===== config.mk =====
export PLATFORM = ihp-sg13g2
export DESIGN_NAME = sw_edge_debounce
export DESIGN_NICKNAME = d
export VERILOG_FILES = /design/src/rtl/sw_edge_pkg.sv /design/src/rtl/sw_debounce_ch.sv /design/src/rtl/sw_edge_debounce.sv
export SDC_FILE = /design/constraint.sdc
export NUM_CORES = 1
export LEC_CHECK = 0
export BUFFER_PORTS_ARGS = -buffer_cell sg13g2_buf_1
export CORE_MARGIN = 20
export CORE_UTILIZATION = 51
export CTS_BUF_LIST = sg13g2_buf_2 sg13g2_buf_4 sg13g2_buf_8
export CTS_CLUSTER_DIAMETER = 200
export DETAILED_ROUTE_END_ITERATION = 6
export HOLD_SLACK_MARGIN = 0.08
export PLACE_DENSITY_LB_ADDON = 0.05
export SYNTH_ARGS = -nofsm -noshare
export SYNTH_HDL_FRONTEND = slang
export SYNTH_SLANG_ARGS = --single-unit
export TNS_END_PERCENT = 1

===== constraint.sdc =====
create_clock -name clk -period 3 [get_ports clk]
set_input_delay 0.6 -clock clk [delete_from_list [all_inputs] [get_ports clk]]
set_output_delay 0.6 -clock clk [all_outputs]
set_load 0.03 [all_outputs]

===== src/rtl/sw_edge_pkg.sv =====
// Shared types for the switch edge debouncer: edge-mode encoding and the
// helper that decides whether a debounced transition should be reported.
package sw_edge_pkg;

    localparam logic [1:0] EDGE_ENC_RISE = 2'b00;
    localparam logic [1:0] EDGE_ENC_FALL = 2'b01;
    localparam logic [1:0] EDGE_ENC_BOTH = 2'b10;
    localparam logic [1:0] EDGE_ENC_NONE = 2'b11;

    typedef enum logic [1:0] {
        EDGE_RISE = EDGE_ENC_RISE,
        EDGE_FALL = EDGE_ENC_FALL,
        EDGE_BOTH = EDGE_ENC_BOTH,
        EDGE_NONE = EDGE_ENC_NONE
    } edge_mode_t;

    // new_level is the value the debounced level is about to take.
    function automatic logic edge_qualifies(input edge_mode_t mode, input logic new_level);
        logic hit;
        hit = 1'b0;
        case (mode)
            EDGE_RISE: hit = new_level;
            EDGE_FALL: hit = ~new_level;
            EDGE_BOTH: hit = 1'b1;
            default:   hit = 1'b0;
        endcase
        return hit;
    endfunction

endpackage


===== src/rtl/sw_debounce_ch.sv =====
// One switch channel: 2-flop synchroniser, stability counter, debounced
// level register and a one-cycle pulse for qualifying level changes.
module sw_debounce_ch
    import sw_edge_pkg::*;
#(
    parameter int unsigned DEBOUNCE_CYCLES = 4
) (
    input  logic       clk,
    input  logic       rst,
    input  logic       sw_raw,
    input  edge_mode_t edge_mode,
    output logic       level,
    output logic       edge_pulse
);

    localparam int unsigned CNT_W = $clog2(DEBOUNCE_CYCLES + 1);
    localparam logic [CNT_W-1:0] CNT_LAST = CNT_W'(DEBOUNCE_CYCLES - 1);

    logic [1:0]       sync_q;
    logic             sync_lvl;
    logic [CNT_W-1:0] cnt;
    logic [CNT_W-1:0] cnt_nxt;
    logic             level_nxt;
    logic             pulse_nxt;

    assign sync_lvl = sync_q[1];

    // The update fires on the edge where the count would reach
    // DEBOUNCE_CYCLES, so the counter itself never holds that value.
    always_comb begin
        cnt_nxt   = '0;
        level_nxt = level;
        pulse_nxt = 1'b0;
        if (sync_lvl != level) begin
            if (cnt == CNT_LAST) begin
                level_nxt = sync_lvl;
                pulse_nxt = edge_qualifies(edge_mode, sync_lvl);
            end else begin
                cnt_nxt = cnt + 1'b1;
            end
        end
    end

    always_ff @(posedge clk or posedge rst) begin
        if (rst) begin
            sync_q     <= '0;
            cnt        <= '0;
            level      <= 1'b0;
            edge_pulse <= 1'b0;
        end else begin
            sync_q     <= {sync_q[0], sw_raw};
            cnt        <= cnt_nxt;
            level      <= level_nxt;
            edge_pulse <= pulse_nxt;
        end
    end

endmodule


===== src/rtl/sw_edge_debounce.sv =====
// Multi-channel switch debouncer with edge detection and optional sticky
// event flags (compiled in when SW_EDGE_STICKY_EN is defined).
module sw_edge_debounce
    import sw_edge_pkg::*;
#(
    parameter int unsigned NUM_BITS        = 18,
    parameter int unsigned DEBOUNCE_CYCLES = 4
) (
    input  logic                clk,
    input  logic                rst,
    input  logic [NUM_BITS-1:0] SW_pressed,
    input  logic [1:0]          edge_mode,
    input  logic [NUM_BITS-1:0] sticky_clr,
    output logic [NUM_BITS-1:0] SW_level,
    output logic [NUM_BITS-1:0] SW_edge_det,
    output logic [NUM_BITS-1:0] sticky
);

    edge_mode_t mode_sel;
    assign mode_sel = edge_mode_t'(edge_mode);

    for (genvar i = 0; i < NUM_BITS; i++) begin : g_ch
        sw_debounce_ch #(
            .DEBOUNCE_CYCLES(DEBOUNCE_CYCLES)
        ) u_ch (
            .clk       (clk),
            .rst       (rst),
            .sw_raw    (SW_pressed[i]),
            .edge_mode (mode_sel),
            .level     (SW_level[i]),
            .edge_pulse(SW_edge_det[i])
        );
    end

`ifdef SW_EDGE_STICKY_EN
    // Set has priority over clear so a pulse coinciding with a clear is kept.
    always_ff @(posedge clk or posedge rst) begin
        if (rst) begin
            sticky <= '0;
        end else begin
            sticky <= (sticky & ~sticky_clr) | SW_edge_det;
        end
    end
`else
    logic [NUM_BITS-1:0] unused_sticky_clr;
    assign unused_sticky_clr = sticky_clr;
    assign sticky = '0;
`endif

endmodule


===== ihp-sg13g2_excerpts/config.mk =====
# Excerpt of ihp-sg13g2/config.mk
# A value set with ?= is a default, which the design's own settings replace.
export DONT_USE_CELLS += \
sg13g2_lgcp_1 \
sg13g2_sighold \
sg13g2_slgcp_1 \
sg13g2_dfrbp_2
export MIN_ROUTING_LAYER    ?= Metal2
export MAX_ROUTING_LAYER    ?= Metal5

===== ihp-sg13g2_excerpts/tech.lef =====
# Excerpt of ihp-sg13g2/lef/sg13g2_tech.lef
LAYER Metal1
  TYPE ROUTING ;
  DIRECTION HORIZONTAL ;
  PITCH 0.42 ;
  WIDTH 0.16 ;
END Metal1
LAYER Metal2
  TYPE ROUTING ;
  DIRECTION VERTICAL ;
  PITCH 0.48 ;
  WIDTH 0.20 ;
END Metal2
LAYER Metal3
  TYPE ROUTING ;
  DIRECTION HORIZONTAL ;
  PITCH 0.42 ;
  WIDTH 0.20 ;
END Metal3
LAYER Metal4
  TYPE ROUTING ;
  DIRECTION VERTICAL ;
  PITCH 0.48 ;
  WIDTH 0.20 ;
END Metal4
LAYER Metal5
  TYPE ROUTING ;
  DIRECTION HORIZONTAL ;
  PITCH 0.42 ;
  WIDTH 0.20 ;
END Metal5
# Excerpt of ihp-sg13g2/lef/sg13g2_stdcell.lef
SITE CoreSite
  CLASS CORE ;
  SIZE 0.48 BY 3.78 ;
END CoreSite

===== ihp-sg13g2_excerpts/setRC.tcl =====
# Excerpt of ihp-sg13g2/setRC.tcl
# kohm/um and pF/um, for estimates until the routed wires are extracted.
set_layer_rc -layer Metal2 -resistance 2.53519E-03 -capacitance 1.69121E-04
set_layer_rc -layer Metal3 -resistance 1.54329E-03 -capacitance 1.82832E-04
set_layer_rc -layer Metal4 -resistance 6.31424E-04 -capacitance 1.66454E-04
set_layer_rc -layer Metal5 -resistance 6.84051E-04 -capacitance 8.57431E-05
set_wire_rc -signal -resistance 2.07259E-03 -capacitance 1.73072E-04
set_wire_rc -clock -resistance 2.48603E-03 -capacitance 1.44812E-04

===== ihp-sg13g2_excerpts/cells.lib =====
/* An excerpt, not the whole library; the values are those that the flow read. Cells: for some kinds
   of gate, the type with the most instances after synthesis (run 1). It also covers part of the
   worst setup path after synthesis (run 1). Delay tables are given for some arcs of that path, cut
   to the rows and columns near its slews and loads. Of an arc's conditions, only those that set its
   delay on the path are kept. Other cells, attributes and tables are omitted. */
/* ihp-sg13g2/lib/sg13g2_stdcell_typ_1p20V_25C.lib */
library (sg13g2_stdcell_typ_1p20V_25C) {
  delay_model : table_lookup;
  capacitive_load_unit (1,pf);
  leakage_power_unit : "1pW";
  time_unit : "1ns";
  voltage_unit : "1V";
  nom_temperature : 25;
  nom_voltage : 1.2;
  operating_conditions (sg13g2_stdcell_typ_1p20V_25C) {
    process : 1;
    temperature : 25;
    voltage : 1.2;
  }
  lu_table_template (TIMING_DELAY_7x7ds1) {
    variable_1 : input_net_transition;
    variable_2 : total_output_net_capacitance;
  }
  cell (sg13g2_a22oi_1) {
    area : 10.8486;
    pin (Y) {
      direction : "output";
      function : "!((A1*A2)+(B1*B2))";
      max_capacitance : 0.3;
      timing () {
        related_pin : "A2";
        timing_sense : negative_unate;
        timing_type : combinational;
        when : "(A1 * B1)";
        cell_fall (TIMING_DELAY_7x7ds1) {
          index_1 ("0.0186, 0.0966");
          index_2 ("0.001, 0.0234, 0.039");
          values ( \
            "0.0483823, 0.143352, 0.207556", \
            "0.0785711, 0.180684, 0.24529" \
          );
        }
      }
    }
    pin (A1) {
      direction : "input";
      capacitance : 0.00310361;
      rise_capacitance : 0.00308057;
      fall_capacitance : 0.00312665;
    }
    pin (A2) {
      direction : "input";
      capacitance : 0.00309569;
      rise_capacitance : 0.00314706;
      fall_capacitance : 0.00304433;
    }
    pin (B1) {
      direction : "input";
      capacitance : 0.00303787;
      rise_capacitance : 0.00317505;
      fall_capacitance : 0.0029007;
    }
    pin (B2) {
      direction : "input";
      capacitance : 0.00301539;
      rise_capacitance : 0.00307879;
      fall_capacitance : 0.002952;
    }
  }
  cell (sg13g2_buf_1) {
    area : 7.2576;
    cell_leakage_power : 110.317;
    pin (X) {
      direction : "output";
      function : "A";
      max_capacitance : 0.3;
    }
    pin (A) {
      direction : "input";
      capacitance : 0.00226339;
      rise_capacitance : 0.00229273;
      fall_capacitance : 0.00223405;
    }
  }
  cell (sg13g2_buf_8) {
    area : 23.5872;
    pin (X) {
      direction : "output";
      function : "A";
      max_capacitance : 2.4;
      timing () {
        related_pin : "A";
        timing_sense : positive_unate;
        timing_type : combinational;
        cell_rise (TIMING_DELAY_7x7ds1) {
          index_1 ("0.174, 0.3294");
          index_2 ("0.001, 0.1872");
          values ( \
            "0.118276, 0.194256", \
            "0.153844, 0.234287" \
          );
        }
      }
    }
    pin (A) {
      direction : "input";
      capacitance : 0.00856578;
      rise_capacitance : 0.00870885;
      fall_capacitance : 0.00842272;
    }
  }
  cell (sg13g2_dfrbpq_1) {
    area : 48.9888;
    cell_leakage_power : 510.516;
    pin (Q) {
      direction : "output";
      function : "IQ";
      max_capacitance : 0.3;
    }
    pin (CLK) {
      direction : "input";
      capacitance : 0.00276968;
      rise_capacitance : 0.00296935;
      fall_capacitance : 0.00253673;
    }
    pin (D) {
      direction : "input";
      capacitance : 0.00141962;
      rise_capacitance : 0.00140953;
      fall_capacitance : 0.00142972;
    }
    pin (RESET_B) {
      direction : "input";
      capacitance : 0.00508666;
      rise_capacitance : 0.00509659;
      fall_capacitance : 0.00507838;
    }
    ff (IQ,IQN) {
      clear : "RESET_B'";
      clocked_on : "CLK";
      next_state : "D";
    }
  }
  cell (sg13g2_nand2_1) {
    area : 7.2576;
    cell_leakage_power : 81.2456;
    pin (Y) {
      direction : "output";
      function : "!(A*B)";
      max_capacitance : 0.3;
    }
    pin (A) {
      direction : "input";
      capacitance : 0.00288593;
      rise_capacitance : 0.00292764;
      fall_capacitance : 0.00284422;
    }
    pin (B) {
      direction : "input";
      capacitance : 0.00297812;
      rise_capacitance : 0.00309603;
      fall_capacitance : 0.0028602;
    }
  }
  cell (sg13g2_nor2_1) {
    area : 7.2576;
    cell_leakage_power : 82.9235;
    pin (Y) {
      direction : "output";
      function : "!(A+B)";
      max_capacitance : 0.3;
    }
    pin (A) {
      direction : "input";
      capacitance : 0.00304068;
      rise_capacitance : 0.00301218;
      fall_capacitance : 0.00306918;
    }
    pin (B) {
      direction : "input";
      capacitance : 0.00291906;
      rise_capacitance : 0.00299277;
      fall_capacitance : 0.00284534;
    }
  }
  cell (sg13g2_nor2b_1) {
    area : 9.072;
    pin (Y) {
      direction : "output";
      function : "!(A+!B_N)";
      max_capacitance : 0.3;
      timing () {
        related_pin : "A";
        timing_sense : negative_unate;
        timing_type : combinational;
        cell_rise (TIMING_DELAY_7x7ds1) {
          index_1 ("0.0186, 0.0966");
          index_2 ("0.001, 0.0234");
          values ( \
            "0.035322, 0.168088", \
            "0.0582541, 0.20336" \
          );
        }
      }
    }
    pin (A) {
      direction : "input";
      capacitance : 0.00292348;
      rise_capacitance : 0.00299738;
      fall_capacitance : 0.00284958;
    }
    pin (B_N) {
      direction : "input";
      capacitance : 0.00226593;
      rise_capacitance : 0.00229613;
      fall_capacitance : 0.00223574;
    }
  }
  cell (sg13g2_xnor2_1) {
    area : 14.5152;
    cell_leakage_power : 194.767;
    pin (Y) {
      direction : "output";
      function : "!(A^B)";
      max_capacitance : 0.3;
    }
    pin (A) {
      direction : "input";
      capacitance : 0.00562179;
      rise_capacitance : 0.00565498;
      fall_capacitance : 0.0055886;
    }
    pin (B) {
      direction : "input";
      capacitance : 0.00508831;
      rise_capacitance : 0.00510961;
      fall_capacitance : 0.00506701;
    }
  }
  cell (sg13g2_xor2_1) {
    area : 14.5152;
    pin (X) {
      direction : "output";
      function : "(A^B)";
      max_capacitance : 0.3;
      timing () {
        related_pin : "A";
        timing_sense : positive_unate;
        timing_type : combinational;
        when : "!B";
        cell_rise (TIMING_DELAY_7x7ds1) {
          index_1 ("0.0186, 0.0966");
          index_2 ("0.0234, 0.039, 0.0648");
          values ( \
            "0.20564, 0.296091, 0.445045", \
            "0.241829, 0.332504, 0.481608" \
          );
        }
      }
    }
    pin (A) {
      direction : "input";
      capacitance : 0.00574527;
      rise_capacitance : 0.00581365;
      fall_capacitance : 0.00567688;
    }
    pin (B) {
      direction : "input";
      capacitance : 0.00513561;
      rise_capacitance : 0.00521677;
      fall_capacitance : 0.00505445;
    }
  }
}

# Cells and area after synthesis (run 1), for the excerpt's cell types
# synth_cell_usage
cell,n,area_um2
dfrbpq_1,126,6172.6
nor2_1,89,645.9
buf_1,56,406.4
nor2b_1,38,344.7
nand2_1,36,261.3
xnor2_1,35,508.0
a22oi_1,17,184.4
buf_8,1,23.6
xor2_1,1,14.5
other types (7),24,375.6
all cells,423,8937.1

# Cell delays on the worst setup path before layout (run 1)
# No wires, ideal clock.
# synth_path_start
path_type,input to register
input_arrival_ns,0.6000
# synth_path_arcs
cell,arc,edge_in_out,input_transition_ns,fanout,load_pF,cell_delay_ns
xor2_1,A to X,rise to rise,0.0000,8,0.0307,0.2395
buf_8,A to X,rise to rise,0.2783,10,0.0315,0.1551
a22oi_1,A2 to Y,rise to fall,0.0407,1,0.0028,0.0649
nor2b_1,A to Y,fall to rise,0.0523,1,0.0014,0.0478
# synth_path_end
arrival_ns,1.1073
required_time_ns,2.8785
slack_ns,1.7712

==> results.md, run 1 <==
* Status: finished, violations left
* Failing checks: max-fanout violations
* CP arrival at about 0.8 ns
* FF+latch count, synth at 126
* DR pass1 iterations at 4
* Clock sink total at 126
* HPWL after DPL at 8.33 mm
* Clock slew at reported path FFs at 0.04 ns
* H-tree depth at 5
* Clock Power Share at between 20% and 30%
* Clk root buf: buf_4
* Family with the most delay on the worst path: flip-flops
* Seq/Total Area, Yosys at 69.1%
* Hold Vio Cnt, Final at 0
* CTS buffer count at ~50
* Gr usage total at 5.71%
* Combinational Power Share at 15.0%
* Starting density of the core at 52.7%
* First-pass GRT wire length at 19.0 mm
* Worst Path Buf+Inv at 1
* Critical path required time at 2.40 ns
* Die height at 172 um
* Top Usage Layer GRT: Metal2
* Drt initial violations at 71
* Worst-case clock buffer depth at 3
* Average size of a mapped cell at around 21 sq um
* Final total power at approximately 4.9 mW
* Setup CP Type: flip-flop to output port
* Vias in the first global route at about 3.0k
* Critical-path maximum fanout at 5
* Metal4 usage at 0%
* Wire length on Metal4 at 22 um
* Filler instances at 881
* RSZ-0062 raised after global routing: no
* Largest net degree at the start of global routing at 17
* Final max-slew violation count at 0
* Worst Skew at 0.00501 ns
* Final Cycle Share at between 40% and 50%
* WL per Instance at 22.8 um
* Most common cell after layout, fill and taps aside: dfrbpq_1
* Worst Setup End Kind: output port
* Row cnt at 34
* Sw Pwr at 1.03 mW
* Internal at roughly 3.9 mW
* Vias after detailed routing at 2768
* Peak Freq at 0.703 GHz
* Die area at 0.0297 sq mm
* GPL Wtd Cong at 0.508
* Mapped Area at 0.00894 sq mm
* Routed wire length at 11.7 mm
* P_leak at 483 nW
* Mapped Cells at roughly 420
* Warnings from Yosys at 1
* Wire length on Metal2 at 6.48 mm
* DRC at 0
* Sw Share at 21.0%
* Hold Buf Count CTS at 0
* # diodes at 0
* Final nets at 554
* Vias per inst at 5.39
* I/O pin count at 94
* Max-cap violations at 0
* Rel. slew slack at about 90%
* Setup-failing EPs final at 0
* Gates resized, CTS repair at 0
* Setup TNS at 0 ns
* Initial antenna violation count at 0
* Sequential Power Share at approximately three fifths
* Metal2 Track Usage GR at 14.1%
* Die width at 172 um
* Share of cells above drive strength 1 at 9.53%
* Final ANT Viol Nets at 0
* Synth cell types at 16
* Register area at 0.00617 sq mm
* Maximum vdd drop at approximately 0.0078 V
* Buffers on Ports at 57
* Worst path slowest cell: dfrbpq_1
* TritonCTS clock tree: built
* GR Metal3 Demand/Resource at 9.31%
* Core Box Area at 0.0170 sq mm
* GRT overflow at 0
* Tmin final at 1.42 ns
* Slowest stage delay, CP at approximately 0.23 ns
* Metal3 routed WL at 5.19 mm
* Area of the multi-input gates at 0.00232 sq mm
* Min-Delay Path Class: flip-flop to flip-flop
* Max-fanout violation count at 1
* Number of tapcells at 0
* Area grow syn2layout at 12.8%
* Setup bufs post-CTS at 0
* Setup crit start kind: flip-flop
* Worst-Skew Late Latency at 0.42 ns
* Crit path cell chain: buf_1
* Worst slew pin tran at around 0.24 ns
* Most frequent cells in the layout: dfrbpq_1, nor2_1, buf_1, nor2b_1, nand2_1
* PD cells at around 500 mW/mm^2
## cells by family (layout without fill, tap and decap cells)
group	count (synthesis)	count (layout)	synth area share, %
xor+xnor	36	36	5.85
compound gates	19	19	2.27
other cells	1	18	0.0812
buf+inv	58	132	4.87
simple gates	165	165	14.2
flops	126	126	69.1
mux	18	18	3.65
## sequential cells by signal, indices dropped and copies added (netlist names)
signal	cells
g_ch.u_ch.edge_pulse	18
g_ch.u_ch.level	18
g_ch.u_ch.sync_q	36
g_ch.u_ch.cnt	54
## synthesized netlist by cell type, drive strengths merged
| cell type | number | area, sq um |
|---|---|---|
| dfrbpq | 126 | 6170 |
| nor2 | 89 | 646 |
| buf | 57 | 430 |
| nor2b | 38 | 345 |
| nand2 | 36 | 261 |
| xnor2 | 35 | 508 |
| mux2 | 18 | 327 |
| a22oi | 17 | 184 |
| a21oi | 1 | 9.07 |
| inv | 1 | 5.44 |
| nand2b | 1 | 9.07 |
| o21ai | 1 | 9.07 |
| or2 | 1 | 9.07 |
| tielo | 1 | 7.26 |
| xor2 | 1 | 14.5 |
## path summary, 6_finish.rpt
path	from	end	slack, ns	cells past startpoint
min	g_ch[10].u_ch.sync_q[0]	g_ch[10].u_ch.sync_q[1]	0.19	0
max	g_ch[6].u_ch.level	SW_level[6]	1.58	1
max in group asynchronous	rst	g_ch[17].u_ch.cnt[1]	1.76	5
min in group asynchronous	rst	g_ch[3].u_ch.edge_pulse	0.47	2
max reg2reg	g_ch[1].u_ch.cnt[0]	g_ch[1].u_ch.level	2.30	3
min reg2reg	g_ch[10].u_ch.sync_q[0]	g_ch[10].u_ch.sync_q[1]	0.19	0
## per-layer routing
layer	part of all wire (%)	vias to the layer above
Metal4	0.19	0
Metal1	-	1572
Metal5	0	-
Metal3	44	4
Metal2	55	1192
## area by class of cell
class	count	area share, %
Multi-Input combinational cell	238	23.0
Clock buffer	49	8.50
Tie cell	18	1.30
Sequential cell	126	61.2
Timing Repair Buffer	80	5.76
Inverter	1	0.0540
Clock inverter	2	0.108
## power groups by stage
stage          clock [mW]  combinational, mW  sequential, mW
6_report             1.24              0.737            2.93
4_1_cts              1.27              0.753            2.93
3_3_place_gp            0              0.736            2.94
2_1_floorplan           0              0.652            2.92
5_1_grt              1.35              0.826            2.97
3_5_place_dp            0              0.746            2.96
## per-stage QoR
step           area [sq um]  hold WS (ns)  utilization, %  setup slack (ns)  instances
6_report              10100         0.190            59.4              1.58        514
3_5_place_dp           9210         0.184            54.3              1.21        463
5_1_grt               10100         0.194            59.4              1.50        514
4_1_cts               10100         0.191            59.4              1.55        514
3_3_place_gp           9210         0.184            54.3              1.23        463
2_1_floorplan          9060         0.184               -            0.0365        440
(Power assumes the default switching activity.)
==> inputs of run 2 (changes only) <==
--- a/config.mk
+++ b/config.mk
@@ -7,7 +7,7 @@
 export LEC_CHECK = 0
 export BUFFER_PORTS_ARGS = -buffer_cell sg13g2_buf_1
 export CORE_MARGIN = 20
-export CORE_UTILIZATION = 51
+export CORE_UTILIZATION = 56
 export CTS_BUF_LIST = sg13g2_buf_2 sg13g2_buf_4 sg13g2_buf_8
 export CTS_CLUSTER_DIAMETER = 200
 export DETAILED_ROUTE_END_ITERATION = 6
==> constraint.sdc (replaced) <==
create_clock -name clk -period 1.5 [get_ports clk]
set_input_delay 0.3 -clock clk [delete_from_list [all_inputs] [get_ports clk]]
set_output_delay 0.3 -clock clk [all_outputs]
set_load 0.03 [all_outputs]
==> run 2 against run 1 <==
Net effect: the flow still finishes with violations (max-fanout violations); power up 100%; die area shrank 6.9%; worst setup slack worse by 1.2 ns; sequential share of layout area shrank 2.2 points; flip-flop and latch count stayed put; critical path type unchanged; critical endpoint is now SW_level[17]; largest cell class unchanged.
==> results.md, run 2 (synthesis results as in run 1) <==
* Buffers on Ports at 57 (unchanged)
* I/O pin count at 94 (unchanged)
* Min-Delay Path Class: primary input to flip-flop
* Status: finished, violations left
* Post-Place Setup Slack at 0.243 ns (-0.962 ns)
* Die height at 166 um (-3.5%)
* Fin area at 0.0105 sq mm (+3.7%)
* Drt initial violations at 83 (+17%)
* RSZ-0062 raised after global routing: no
* Initial antenna violation count at 0 (unchanged)
* Vias per inst at 5.30 (-1.6%)
* Internal at 7.79 mW (+100%)
* Setup CP Type: flip-flop to output port
* Setup TNS at 0 ns (unchanged)
* Worst Skew at 0.0118 ns (+0.00676 ns)
* DR pass1 iterations at 4 (unchanged)
* Critical path required time at 1.20 ns (-1.20 ns)
* Die width at 166 um (-3.5%)
* Setup crit start kind: flip-flop
* Most common cell after layout, fill and taps aside: dfrbpq_1
* Final Cycle Share at about three quarters
* Gr usage total at 6.14% (+0.43 points)
* First-pass GRT wire length at 19.6 mm (+3.4%)
* DP Cell Count at 469 (+1.3%)
* CTS buffer count at 49 (unchanged)
* Worst-Skew Late Latency at 0.42 ns (about the same)
* Clk root buf: buf_4
* Combinational Power Share at 15.4% (+0.4 points)
* Worst slew pin tran at 0.323 ns (+0.0824 ns)
* Post-route setup slack at 0.372 ns (-1.21 ns)
* Clock Power Share at 25.2% (about the same)
* Worst path slowest cell: dfrbpq_1
* Sw Share at 21.0% (+0.054 points)
* Area grow syn2layout at 16.9%
* Routed wire length at 11.9 mm (+1.8%)
* Row cnt at 32 (-5.9%)
* Final total power at 9.87 mW (+100%)
* Max-cap violations at 0 (unchanged)
* Setup bufs post-CTS at 0 (unchanged)
* Number of tapcells at 0 (unchanged)
* Placed inst area at 0.00929 sq mm (+0.85%)
* P_leak at 367 nW (-24%)
* Sw Pwr at 2.07 mW (+100%)
* Post-route insts no fill at 538 (+4.7%)
* Failing checks: max-fanout violations
* Max reg flops at 54 (unchanged)
* Max-fanout violation count at 1 (unchanged)
* Slowest stage delay, CP at 0.23 ns (about the same)
* H-tree depth at 5 (unchanged)
* Hold slack final at 0.188 ns (-0.00194 ns)
* Setup-failing EPs final at 0 (unchanged)
* GRT overflow at 0 (unchanged)
* Clock sink total at 126 (unchanged)
* Largest net degree at the start of global routing at 17 (unchanged)
* PD cells at 944 mW/mm^2 (+94%)
* Final ANT Viol Nets at 0 (unchanged)
* Clock slew at reported path FFs at 0.03 ns (about the same)
* # diodes at 0 (unchanged)
* Top flop regs: g_ch.u_ch.cnt: 54 flops, g_ch.u_ch.sync_q: 36 flops
* Hold Vio Cnt, Final at 0 (unchanged)
* Worst-case clock buffer depth at 3 (unchanged)
* Biggest register: g_ch.u_ch.cnt
* Family with the most delay on the worst path: flip-flops
* GPL Wtd Cong at 0.529 (+4.1%)
* Crit path cell chain: buf_1
* WL per Instance at 22.1 um (-2.8%)
* Final nets at 578 (+4.3%)
* Critical-path maximum fanout at 5 (unchanged)
* Vias in the first global route at 3115 (+2.7%)
* Sequential Power Share at 59.4% (-0.3 points)
* Starting density of the core at 58.8% (+6.1 points)
* Rel. slew slack at 87.1% (-3.3 points)
* Final max-slew violation count at 0 (unchanged)
* Share of cells above drive strength 1 at 10.8% (+1.2 points)
* Core Box Area at 0.0152 sq mm (-10%)
* Vias after detailed routing at 2850 (+3.0%)
* Maximum vdd drop at 0.0158 V (+100%)
* CP arrival at 0.83 ns (about the same)
* HPWL after DPL at 8.48 mm (+1.7%)
* Most frequent cells in the layout: dfrbpq_1, nor2_1, buf_1, nor2b_1, nand2_1
* TritonCTS clock tree: built
* Peak Freq at 0.887 GHz
* Fin util at 68.7% (+9.3 points)
* Worst Setup End Kind: output port
* Tmin final at ~1.1 ns
* Worst Path Buf+Inv at 1 (unchanged)
* DRC at 0 (unchanged)
* Gates resized, CTS repair at 0 (unchanged)
* Die area at 0.0277 sq mm (-6.9%)
==> run 2: cell count changes in the layout (fill, tap and decap cells not counted) <==
cell,before,now
inv_4,0,1
buf_8,16,17
inv_1,3,2
dlygate4sd3_1,0,18
buf_2,0,7
buf_1,80,78
==> run 2: worst paths after layout <==
kind / startpoint / endpoint / slack, ns / cells after the start
worst max-delay path: g_ch[17].u_ch.level / SW_level[17] / 0.37 / 1
worst min-delay path: edge_mode[1] / g_ch[9].u_ch.edge_pulse / 0.19 / 4
worst max register to register: g_ch[13].u_ch.cnt[0] / g_ch[13].u_ch.level / 0.80 / 3
worst min register to register: g_ch[7].u_ch.sync_q[0] / g_ch[7].u_ch.sync_q[1] / 0.19 / 0
max in group asynchronous: rst / g_ch[0].u_ch.sync_q[0] / 0.94 / 4
min in group asynchronous: rst / g_ch[9].u_ch.cnt[1] / 0.21 / 3
==> run 2: final cells by class <==
| cell class | instances | area [sq um] |
|---|---|---|
| Tie cell | 18 | 131 |
| Fill cell | 680 | 4760 |
| Clock inverter | 2 | 10.9 |
| Inverter | 1 | 10.9 |
| Clock buffer | 49 | 856 |
| Sequential cell | 126 | 6170 |
| Timing Repair Buffer | 104 | 947 |
| Multi-Input combinational cell | 238 | 2320 |
==> run 2: repair_timing <==
action / CTS / global route
hold buffers: 18 / 0
setup endpoints to repair: 0 / 0
hold endpoints to repair: 18 / 0
==> run 2: power groups by stage <==
stage,clock (mW),combinational [mW],sequential [mW]
6_report,2.48,1.52,5.87
5_1_grt,2.70,1.69,5.93
4_1_cts,2.53,1.55,5.87
3_5_place_dp,0,1.51,5.91
3_3_place_gp,0,1.47,5.88
2_1_floorplan,0,1.30,5.81
==> run 2: layer usage <==
layer	share of wire (%)	track usage (%)	routed length, um	up-vias
Metal5	0	0	0	-
Metal4	0.61	0	73	0
Metal3	43	9.79	5170	14
Metal2	56	15.4	6660	1217
Metal1	-	-	-	1619
==> inputs of run 3 (changes only) <==
--- a/config.mk
+++ b/config.mk
@@ -5,9 +5,10 @@
 export SDC_FILE = /design/constraint.sdc
 export NUM_CORES = 1
 export LEC_CHECK = 0
+export ABC_AREA = 1
 export BUFFER_PORTS_ARGS = -buffer_cell sg13g2_buf_1
 export CORE_MARGIN = 20
-export CORE_UTILIZATION = 56
+export CORE_UTILIZATION = 57
 export CTS_BUF_LIST = sg13g2_buf_2 sg13g2_buf_4 sg13g2_buf_8
 export CTS_CLUSTER_DIAMETER = 200
 export DETAILED_ROUTE_END_ITERATION = 6
==> constraint.sdc (replaced) <==
create_clock -name clk -period 1.1 [get_ports clk]
set_input_delay 0.22 -clock clk [delete_from_list [all_inputs] [get_ports clk]]
set_output_delay 0.22 -clock clk [all_outputs]
set_load 0.03 [all_outputs]
==> run 3 against run 2 <==
Net effect: the run still ends with max-fanout violations unresolved; sequential share of layout area fell by 2.3 points; critical path depth did not move; final area rose by 4.1%; first-iteration DRC count rose by 64%; wire length rose by 7.2%; critical path type unchanged; core utilization fell by 0.37 points; largest cell class unchanged; register-to-register slack got worse by 0.37 ns.
==> results.md, run 3 <==
* Area of the multi-input gates at 0.00249 sq mm (+7.0%)
* Peak Freq at about 0.96 GHz
* Critical path required time at 0.88 ns (-0.32 ns)
* Synth cell count leaders: dfrbpq_1, nor2_1, buf_1, nor3_1, inv_1
* Die height at 168 um (+1.2%)
* Worst slew pin tran at 0.228 ns (-0.0951 ns)
* Setup crit start kind: flip-flop
* DRC at 0 (unchanged)
* Predominant post-synthesis flop cell: dfrbpq_1
* Min-Delay Path Class: primary input to flip-flop
* Area grow syn2layout at 16.0%
* Routed wire length at 12.8 mm (+7.2%)
* Clk root buf: buf_4
* Setup TNS at 0 ns (unchanged)
* Number of tapcells at 0 (unchanged)
* Share of cells above drive strength 1 at 13.0% (+2.2 points)
* R2R depth at 4 (+1)
* Final ANT Viol Nets at 0 (unchanged)
* Maximum vdd drop at 0.00998 V (-37%)
* Core Box Area at 0.0159 sq mm (+4.7%)
* Seq/Total Area, Yosys at 65.8% (-3.3 points)
* Worst Setup EP: SW_level[8]
* I/O pin count at 94 (unchanged)
* First-pass GRT wire length at 21.1 mm (+7.6%)
* Reg2reg end: g_ch[10].u_ch.edge_pulse
* Max-fanout violation count at 1 (unchanged)
* Rel. slew slack at 90.9% (+3.8 points)
* Critical-path maximum fanout at 4 (-1)
* Synth cell types at 13 (-3)
* GPL Wtd Cong at 0.515 (-2.6%)
* Post-route insts no fill at 607 (+13%)
* Top-count cell post-synth: dfrbpq_1
* P_leak at 385 nW (+5.1%)
* # diodes at 0 (unchanged)
* Max-cap violations at 0 (unchanged)
* Slowest stage delay, CP at 0.23 ns (about the same)
* Row cnt at 33 (+3.1%)
* FF+latch count, synth at 126 (unchanged)
* HPWL after DPL at 9.08 mm (+7.2%)
* Crit path cell chain: buf_1
* Max reg flops at 54 (unchanged)
* Share of the synthesized area in the top cell type at 65.8% (-3.3 points)
* Initial antenna violation count at 0 (unchanged)
* Top flop regs: g_ch.u_ch.cnt: 54 flops, g_ch.u_ch.sync_q: 36 flops
* Worst Skew at 0.00729 ns (-0.00448 ns)
* Worst-case clock buffer depth at 3 (unchanged)
* Family with the most delay on the worst path: flip-flops
* Mapped Area at 0.00938 sq mm (+5.0%)
* Most common cell after layout, fill and taps aside: dfrbpq_1
* Vias per inst at 5.27 (-0.51%)
* Worst-Skew Late Latency at 0.41 ns (about the same)
* CP startpoint: g_ch[8].u_ch.level
* Most frequent cells in the layout: dfrbpq_1, nor2_1, buf_1, nor3_1, inv_1
* Clock slew at reported path FFs at 0.03 ns (about the same)
* TritonCTS clock tree: built
* Mapped Cells at 492 (+16%)
* Worst Path Buf+Inv at 1 (unchanged)
* DP Cell Count at 537 (+14%)
* PD cells at 1220 mW/mm^2 (+30%)
* H-tree depth at 5 (unchanged)
* Register area at 0.00617 sq mm (unchanged)
* Drt initial violations at 136 (+64%)
* Final total power at 13.3 mW (+35%)
* Tmin final at 1.04 ns
* Worst path slowest cell: dfrbpq_1
* R2R setup slack at 0.43 ns (-0.37 ns)
* Hold Vio Cnt, Final at 0 (unchanged)
* Warnings from Yosys at 1 (unchanged)
* Final Cycle Share at 95.0%
* CTS buffer count at 49 (unchanged)
* Worst r2r src: g_ch[10].u_ch.cnt[0]
* Largest net degree at the start of global routing at 17 (unchanged)
* Final nets at 647 (+12%)
* Worst Setup End Kind: output port
* Status: finished, violations left
* GRT overflow at 0 (unchanged)
* Clock sink total at 126 (unchanged)
* WL per Instance at 21.0 um (-5.0%)
* Biggest register: g_ch.u_ch.cnt
* Vias in the first global route at 3386 (+8.7%)
* Filler instances at 725 (+6.6%)
* Setup CP Type: flip-flop to output port
* Average size of a mapped cell at 19.1 sq um (-9.7%)
* Die width at 168 um (+1.2%)
* Starting density of the core at 58.9% (+0.17 points)
* Area leader, netlist: dfrbpq_1
* Die area at 0.0283 sq mm (+2.4%)
* Largest cells by area after synthesis: dfrbpq_1, nor2_1, xnor2_1
* Final max-slew violation count at 0 (unchanged)
* Vias after detailed routing at 3199 (+12%)
* Setup-failing EPs final at 0 (unchanged)
* DR pass1 iterations at 4 (unchanged)
* Critical path depth at 1 (unchanged)
* CP arrival at 0.82 ns (about the same)
* Buffers on Ports at 57 (unchanged)
* Failing checks: max-fanout violations
* Gr usage total at 6.43% (+0.29 points)
* RSZ-0062 raised after global routing: no
run 3: cell types whose count changed after synthesis, sizes merged, moves of 17 or more:
cell / change
inv: +37
mux2: -18
nor2b: -38
a22oi: -17
xor2: +17
nor3: +54
nor2: +37
run 3: repair_timing:
item,CTS,global route
setup buffers,0,0
setup endpoints to repair,0,6
gates resized for setup,0,6
endpoints found under the hold margin,20,0
hold buffers,19,0
run 3: worst min path at each step:
stage / slack (ns) / end / depth (start not counted) / start
after floorplan: 0.18 / g_ch[0].u_ch.sync_q[1] / 0 / g_ch[0].u_ch.sync_q[0]
final: 0.11 / g_ch[12].u_ch.edge_pulse / 4 / edge_mode[0]
after detailed placement: 0.18 / g_ch[0].u_ch.sync_q[1] / 0 / g_ch[0].u_ch.sync_q[0]
after global routing: 0.11 / g_ch[12].u_ch.edge_pulse / 4 / edge_mode[0]
after global placement: 0.18 / g_ch[4].u_ch.sync_q[1] / 0 / g_ch[4].u_ch.sync_q[0]
after CTS: 0.10 / g_ch[12].u_ch.edge_pulse / 4 / edge_mode[0]
run 3: final cells by class:
cell class | count | area share [%]
clock buffers | 49 | 7.87
clock inverters | 2 | 0.100
inverters | 38 | 2.00
multi-input cells | 270 | 22.8
flip-flops and latches | 126 | 56.7
tie cells | 18 | 1.20
repair buffers | 104 | 9.27
run 3: logic make-up (layout without fill, tap and decap cells):
group | Yosys count | after routing | share of synthesized area (%)
and+or+nand+nor | 216 | 216 | 18.1
DFF | 126 | 126 | 65.8
buffers and inverters | 95 | 193 | 7.66
xor gates and xnor gates | 54 | 54 | 8.35
other | 1 | 18 | 0.0773
run 3: stage by stage:
step / hold slack, ns / instance area [sq um] / util [%] / setup WS (ns)
2_1_floorplan: 0.184 / 9510 / - / 0.125
4_1_cts: 0.102 / 10900 / 68.3 / 0.0289
3_5_place_dp: 0.184 / 9690 / 60.9 / 0.223
5_1_grt: 0.108 / 10900 / 68.3 / 0.000551
6_report: 0.107 / 10900 / 68.3 / 0.0555
3_3_place_gp: 0.184 / 9690 / 60.9 / 0.226
run 3: where the power goes:
part | total, mW | switching (mW) | internal [mW]
Sequential | 7.96 | 0.473 | 7.48
Combinational | 1.96 | 1.20 | 0.765
Clock | 3.40 | 1.24 | 2.16
Total | 13.3 | 2.91 | 10.4
run 3: per-layer routing:
layer | GRT usage (%) | wire, um | share of wire, %
Metal5 | 0 | 9 | 0.071
Metal2 | 16.3 | 7090 | 56
Metal4 | 0 | 101 | 0.79
Metal3 | 10.2 | 5560 | 44
